--- src/rtl/main_fifo_reader_pkg.sv ---
// -----------------------------------------------------------------------------
// main_fifo_reader_pkg
//   Shared definitions for the main FIFO reader: controller state encoding
//   and the default word geometry (word width and VC-select bit position).
// -----------------------------------------------------------------------------
package main_fifo_reader_pkg;

   typedef enum logic [1:0] {
      ST_INIT   = 2'd0,
      ST_IDLE   = 2'd1,
      ST_ACTIVE = 2'd2,
      ST_STALL  = 2'd3
   } state_t;

   localparam int DEFAULT_DATA_WIDTH  = 6;
   localparam int DEFAULT_CLASS_BIT   = 5;
   localparam int DEFAULT_COUNT_WIDTH = 8;

endpackage : main_fifo_reader_pkg

--- src/rtl/main_fifo_reader.sv ---
// -----------------------------------------------------------------------------
// main_fifo_reader
//   Consumer end of the main transmit FIFO. Pops a word whenever the FIFO is
//   non-empty and neither VC FIFO is almost full, then two cycles later pushes
//   it into VC0 or VC1 according to main_data[class_bit]. Keeps per-VC push
//   counters and a sticky overflow error for words dropped on a full VC.
//
// Ports
//   clk              rising-edge clock
//   reset            asynchronous active-low reset
//   init             active-low soft hold (synchronous clear of counters/error)
//   main_empty       main FIFO empty flag
//   main_data        main FIFO read data, valid one cycle after a pop
//   main_rd_enable   pop request to the main FIFO (combinational)
//   vc0/1_almost_full  VC almost-full flags (>= 2 free entries when set)
//   vc0/1_full       VC full flags, checked at the push edge
//   vc_data          registered word presented to both VCs
//   vc0/1_wr_enable  single-cycle push strobes
//   vc0/1_count      words pushed to each VC, wraps modulo 2^count_width
//   error            sticky overflow (word dropped on a full VC)
//   idle             IDLE state with nothing in flight
// -----------------------------------------------------------------------------
module main_fifo_reader
   import main_fifo_reader_pkg::*;
#(
   parameter int data_width  = DEFAULT_DATA_WIDTH,
   parameter int class_bit   = DEFAULT_CLASS_BIT,
   parameter int count_width = DEFAULT_COUNT_WIDTH
) (
   input  logic                   clk,
   input  logic                   reset,
   input  logic                   init,
   input  logic                   main_empty,
   input  logic [data_width-1:0]  main_data,
   output logic                   main_rd_enable,
   input  logic                   vc0_almost_full,
   input  logic                   vc1_almost_full,
   input  logic                   vc0_full,
   input  logic                   vc1_full,
   output logic [data_width-1:0]  vc_data,
   output logic                   vc0_wr_enable,
   output logic                   vc1_wr_enable,
   output logic [count_width-1:0] vc0_count,
   output logic [count_width-1:0] vc1_count,
   output logic                   error,
   output logic                   idle
);

   state_t                 state_q,      state_d;
   logic                   rd_pending_q, rd_pending_d;
   logic [data_width-1:0]  vc_data_q,    vc_data_d;
   logic                   vc0_wr_q,     vc0_wr_d;
   logic                   vc1_wr_q,     vc1_wr_d;
   logic [count_width-1:0] vc0_count_q,  vc0_count_d;
   logic [count_width-1:0] vc1_count_q,  vc1_count_d;
   logic                   error_q,      error_d;

   logic any_almost_full;

   assign any_almost_full = vc0_almost_full | vc1_almost_full;

   // The destination is unknown until the word returns, so both almost-full
   // flags gate every pop; the 2-entry margin absorbs the word in flight.
   assign main_rd_enable = init && (state_q != ST_INIT) && !main_empty && !any_almost_full;

   // NOTE: every signal assigned here gets a default first, otherwise a path
   // that skips an assignment infers a latch.
   always_comb begin
      state_d      = state_q;
      rd_pending_d = main_rd_enable;
      vc_data_d    = vc_data_q;
      vc0_wr_d     = 1'b0;
      vc1_wr_d     = 1'b0;
      vc0_count_d  = vc0_count_q;
      vc1_count_d  = vc1_count_q;
      error_d      = error_q;

      unique case (state_q)
         ST_INIT: state_d = ST_IDLE;
         ST_IDLE: begin
            if (!main_empty) state_d = any_almost_full ? ST_STALL : ST_ACTIVE;
         end
         ST_ACTIVE: begin
            if (any_almost_full) state_d = ST_STALL;
            else if (main_empty) state_d = ST_IDLE;
         end
         ST_STALL: begin
            if (!any_almost_full) state_d = main_empty ? ST_IDLE : ST_ACTIVE;
         end
      endcase

      // Push stage: the word popped last cycle is now on main_data. vc_data
      // only changes when a push actually happens, so a dropped word leaves
      // the previous pushed value in place.
      if (rd_pending_q) begin
         if (main_data[class_bit]) begin
            if (vc1_full) begin
               error_d = 1'b1;
            end else begin
               vc_data_d   = main_data;
               vc1_wr_d    = 1'b1;
               vc1_count_d = vc1_count_q + count_width'(1);
            end
         end else begin
            if (vc0_full) begin
               error_d = 1'b1;
            end else begin
               vc_data_d   = main_data;
               vc0_wr_d    = 1'b1;
               vc0_count_d = vc0_count_q + count_width'(1);
            end
         end
      end

      // Soft hold overrides everything: discard the in-flight word and clear
      // the statistics.
      if (!init) begin
         state_d      = ST_INIT;
         rd_pending_d = 1'b0;
         vc0_wr_d     = 1'b0;
         vc1_wr_d     = 1'b0;
         vc0_count_d  = '0;
         vc1_count_d  = '0;
         error_d      = 1'b0;
      end
   end

   // NOTE: sequential state uses non-blocking assignments so every flop
   // samples the pre-edge value of its _d input.
   always_ff @(posedge clk or negedge reset) begin
      if (!reset) begin
         state_q      <= ST_INIT;
         rd_pending_q <= 1'b0;
         vc_data_q    <= '0;
         vc0_wr_q     <= 1'b0;
         vc1_wr_q     <= 1'b0;
         vc0_count_q  <= '0;
         vc1_count_q  <= '0;
         error_q      <= 1'b0;
      end else begin
         state_q      <= state_d;
         rd_pending_q <= rd_pending_d;
         vc_data_q    <= vc_data_d;
         vc0_wr_q     <= vc0_wr_d;
         vc1_wr_q     <= vc1_wr_d;
         vc0_count_q  <= vc0_count_d;
         vc1_count_q  <= vc1_count_d;
         error_q      <= error_d;
      end
   end

   assign vc_data       = vc_data_q;
   assign vc0_wr_enable = vc0_wr_q;
   assign vc1_wr_enable = vc1_wr_q;
   assign vc0_count     = vc0_count_q;
   assign vc1_count     = vc1_count_q;
   assign error         = error_q;
   assign idle          = (state_q == ST_IDLE) && !rd_pending_q && !vc0_wr_q && !vc1_wr_q;

endmodule : main_fifo_reader

--- config.mk ---
export PLATFORM = ihp-sg13g2
export DESIGN_NAME = main_fifo_reader
export DESIGN_NICKNAME = d
export VERILOG_FILES = /design/src/rtl/main_fifo_reader_pkg.sv /design/src/rtl/main_fifo_reader.sv
export SDC_FILE = /design/constraint.sdc
export NUM_CORES = 1
export LEC_CHECK = 0
export ABC_AREA = 1
export BUFFER_PORTS_ARGS = -buffer_cell sg13g2_buf_2
export CAP_MARGIN = 20
export CORE_MARGIN = 25
export CORE_UTILIZATION = 45
export CTS_CLUSTER_SIZE = 7
export DETAILED_ROUTE_END_ITERATION = 8
export PLACE_DENSITY = 0.8
export SLEW_MARGIN = 5
export SYNTH_ARGS = -nofsm -noshare
export SYNTH_HDL_FRONTEND = slang
export SYNTH_SLANG_ARGS = --single-unit
--- constraint.sdc ---
create_clock -name clk -period 1 [get_ports clk]
set_input_delay 0.25 -clock clk [delete_from_list [all_inputs] [get_ports clk]]
set_output_delay 0.25 -clock clk [all_outputs]
set_load 0.02 [all_outputs]
==> flow_metrics.py <==
metrics = {
    "status": {
        "outcome": "complete, no violations",
    },
    "route": {
        "wirelength_mm": 5.33,
        "drc": 0,
        "firstDrtPassIters": 4,
        "num_vias": 1294,
        "antenna_left": 0,
        "wl_per_cell_um": 23.4,
        "metal2_length_mm": 2.79,
        "metal4_length_um": 223,
        "drt-initial-drc-count": 52,
        "route.metal3.wl_mm": 2.31,
        "avgViaCountPerCell": 5.68,
        "routed.top_layer": "Metal4",
    },
    "logic_synthesis": {
        "ys_seq_elements": 28,
        "ys_seq_area_share_pct": 56.8,
        "synth-warning-count": 1,
        "synth-simple-area-share_pct": 24.8,
        "synthDistinctLibCells": 21,
        "synth.net_count": 163,
        "synth_comb_area_leader": "simple AND/OR/NAND/NOR gates",
        "synth_mux_area_share_pct": 3.76,
        "synth_compound_area_share_pct": 8.64,
        "syn_area_per_cell_um2": 16.2,
        "syn-instance-count": 149,
        "synth_top_area_share_pct": 56.8,
        "synth_top_area_cell": "dfrbpq_1",
        "synthXorXnorAreaFrac_pct": 0,
        "synthTopCellsByArea": "dfrbpq_1 (57%), o21ai_1 (7.5%), nand2_1 (6.6%)",
        "synthesis.area_um2": 2410,
    },
    "place": {
        "gp_congestion": 0.536,
        "dp_hpwl_mm": 4.18,
        "io_buffers": 40,
        "dpl-instance-area_um2": 2930,
        "pre_cts_ws_ns": -0.0402,
    },
    "cts": {
        "clk_path_buf_depth": 2,
        "tritoncts": "done",
        "numClockSinks": 28,
        "clk_latency_ns": 0.19,
        "h-tree-depth": 2,
        "cts.clk_slew.worst_paths_ns": 0.05,
        "cts_hold_buffers": 0,
        "cts_root_buffer": "buf_4",
        "cts_made_buffers": 5,
    },
    "global_routing": {
        "grtUsageTotal_pct": 4.79,
        "grt_pass1_vias": 1292,
        "overflow": 0,
        "grt_max_degree": 9,
        "grt_pass1_wl_mm": 8.07,
        "antenna_found_initial": 0,
    },
    "setup_path": {
        "worstPathMaxFanout": 3,
        "worstSetupPathType": "reg -> out",
        "crit_required_ns": 0.75,
        "crit_arrival_ns": 0.72,
        "end_kind": "output port",
        "cp-start-kind": "flop",
    },
    "final_layout": {
        "mostFrequentLayoutCells": "buf_2 (39), buf_1 (32), o21ai_1 (20), nand2_1 (20), dfrbpq_1 (20)",
        "num_antenna_cells": 0,
        "final_common_cell": "buf_2",
        "drive_gt1_share_pct": 33.8,
        "fillers": 252,
        "fin_area_um2": 3240,
        "fin_nets": 244,
        "syn_to_final_growth_pct": 34.3,
    },
    "floorplanning": {
        "n_tap_cell": 0,
        "design.die.area_um2": 15200,
        "initial_core_util_pct": 49.0,
        "io_pins": 41,
        "fp.dieW_um": 123,
        "rows": 18,
        "core_um2": 4930,
        "die_h_um": 123,
    },
    "timing": {
        "final-setup-viol-count": 0,
        "period_share_pct": 96.8,
        "drv_fanout": 0,
        "max_freq_ghz": 1.03,
        "skew_ns": 0.00249,
        "setup_slack_ns": 0.0320,
        "setup_tns_ns": 0,
        "rsz0062_at_grt": "true",
        "whs_ns": 0.245,
        "slew_headroom_pct": 92.1,
        "worstMarginPinSlew_ns": 0.199,
        "hold_violations": 0,
        "post-route-min-period_ns": 0.968,
        "slew_violations": 0,
    },
    "job": {
        "cap_violations": 0,
    },
    "pwr": {
        "combPwrFrac_pct": 16.7,
        "power.density_nw_per_um2": 798,
        "p_leak_uw": 0.125,
        "p_int_uw": 2070,
        "clockPowerShare_pct": 15.8,
        "vdd_drop_max_mv": 9.17,
        "power.switching_uw": 519,
        "p_seq_share_pct": 67.5,
        "p_sw_share_pct": 20.0,
    },
    "min_path": {
        "hold_class": "in -> reg",
    },
}
## power by group through the flow
stage,Sequential (uW),Clock (uW),Combinational (uW)
after floorplan,1800,0,143
after global routing,1760,457,473
after detailed placement,1760,0,373
final,1750,409,433
after global placement,1750,0,358
after CTS,1740,422,397
## logic make-up (layout without fill, tap and decap cells)
kind of cell / after synthesis / in the layout
simple gates: 68 / 68
compound gates: 23 / 23
flops: 28 / 28
buf+inv: 25 / 104
mux: 5 / 5
## per-stage QoR
stage	utilization, %	std cells	power (uW)
after detailed placement	59.4	208	2130
after floorplan	-	149	1950
final	65.8	228	2590
after global routing	65.8	228	2690
after CTS	62.5	219	2560
after global placement	59.4	208	2110
## final cells by class
class | instances | area, um^2 | area share, %
Multi-Input combinational cell | 96 | 933 | 28.7
Sequential cell | 28 | 1390 | 42.7
Clock buffer | 5 | 72.6 | 2.24
Inverter | 23 | 136 | 4.19
Timing Repair Buffer | 76 | 717 | 22.1
## per-layer routing
| metal | track usage (%) | vias to the layer above |
|---|---|---|
| Metal5 | 0 | - |
| Metal4 | 0.119 | 0 |
| Metal3 | 7.43 | 51 |
| Metal2 | 12.1 | 570 |
| Metal1 | - | 673 |
## final timing paths
kind | startpoint | to | slack (ns) | cells past startpoint
worst min register to register | error | error | 0.31 | 2
worst max-delay path | state_q[1] | main_rd_enable | 0.03 | 4
max in group asynchronous | reset | vc_data[1] | 0.44 | 2
worst min-delay path | main_data[2] | vc_data[2] | 0.25 | 2
min in group asynchronous | reset | vc1_count[5] | 0.29 | 1
worst max register to register | vc1_count[2] | vc1_count[7] | 0.04 | 7
## state kept, by name (all words and copies together) (netlist names)
| name | cells |
|---|---|
| error | 1 |
| rd_pending_q | 1 |
| state_q | 2 |
| vc0_count | 8 |
| vc0_wr_enable | 1 |
| vc1_count | 8 |
| vc1_wr_enable | 1 |
| vc_data | 6 |
## timing repair
action / CTS / global route
setup buffers: 6 / 10
endpoints found under the setup margin: 3 / 11
pin swaps: 1 / 8
gates resized for setup: 6 / 18
## critical path, cell delays in order, from the launching register on
cell and delay (ns):
dfrbpq_2 0.21, inv_4 0.03, buf_1 0.09, a21oi_2 0.09, buf_8 0.10
## cells in the mapped netlist, drive strengths merged
master and n:
nor2 11, nor4 1, nand3 17, nand3b 1
and3 1, nand2 25, inv 23, dfrbpq 28
mux2 5, a21oi 3, buf 2, nand2b 1
nor2b 4, o21ai 20, and2 1, nor3 6
Note: power is estimated with default switching activity, not from simulation.
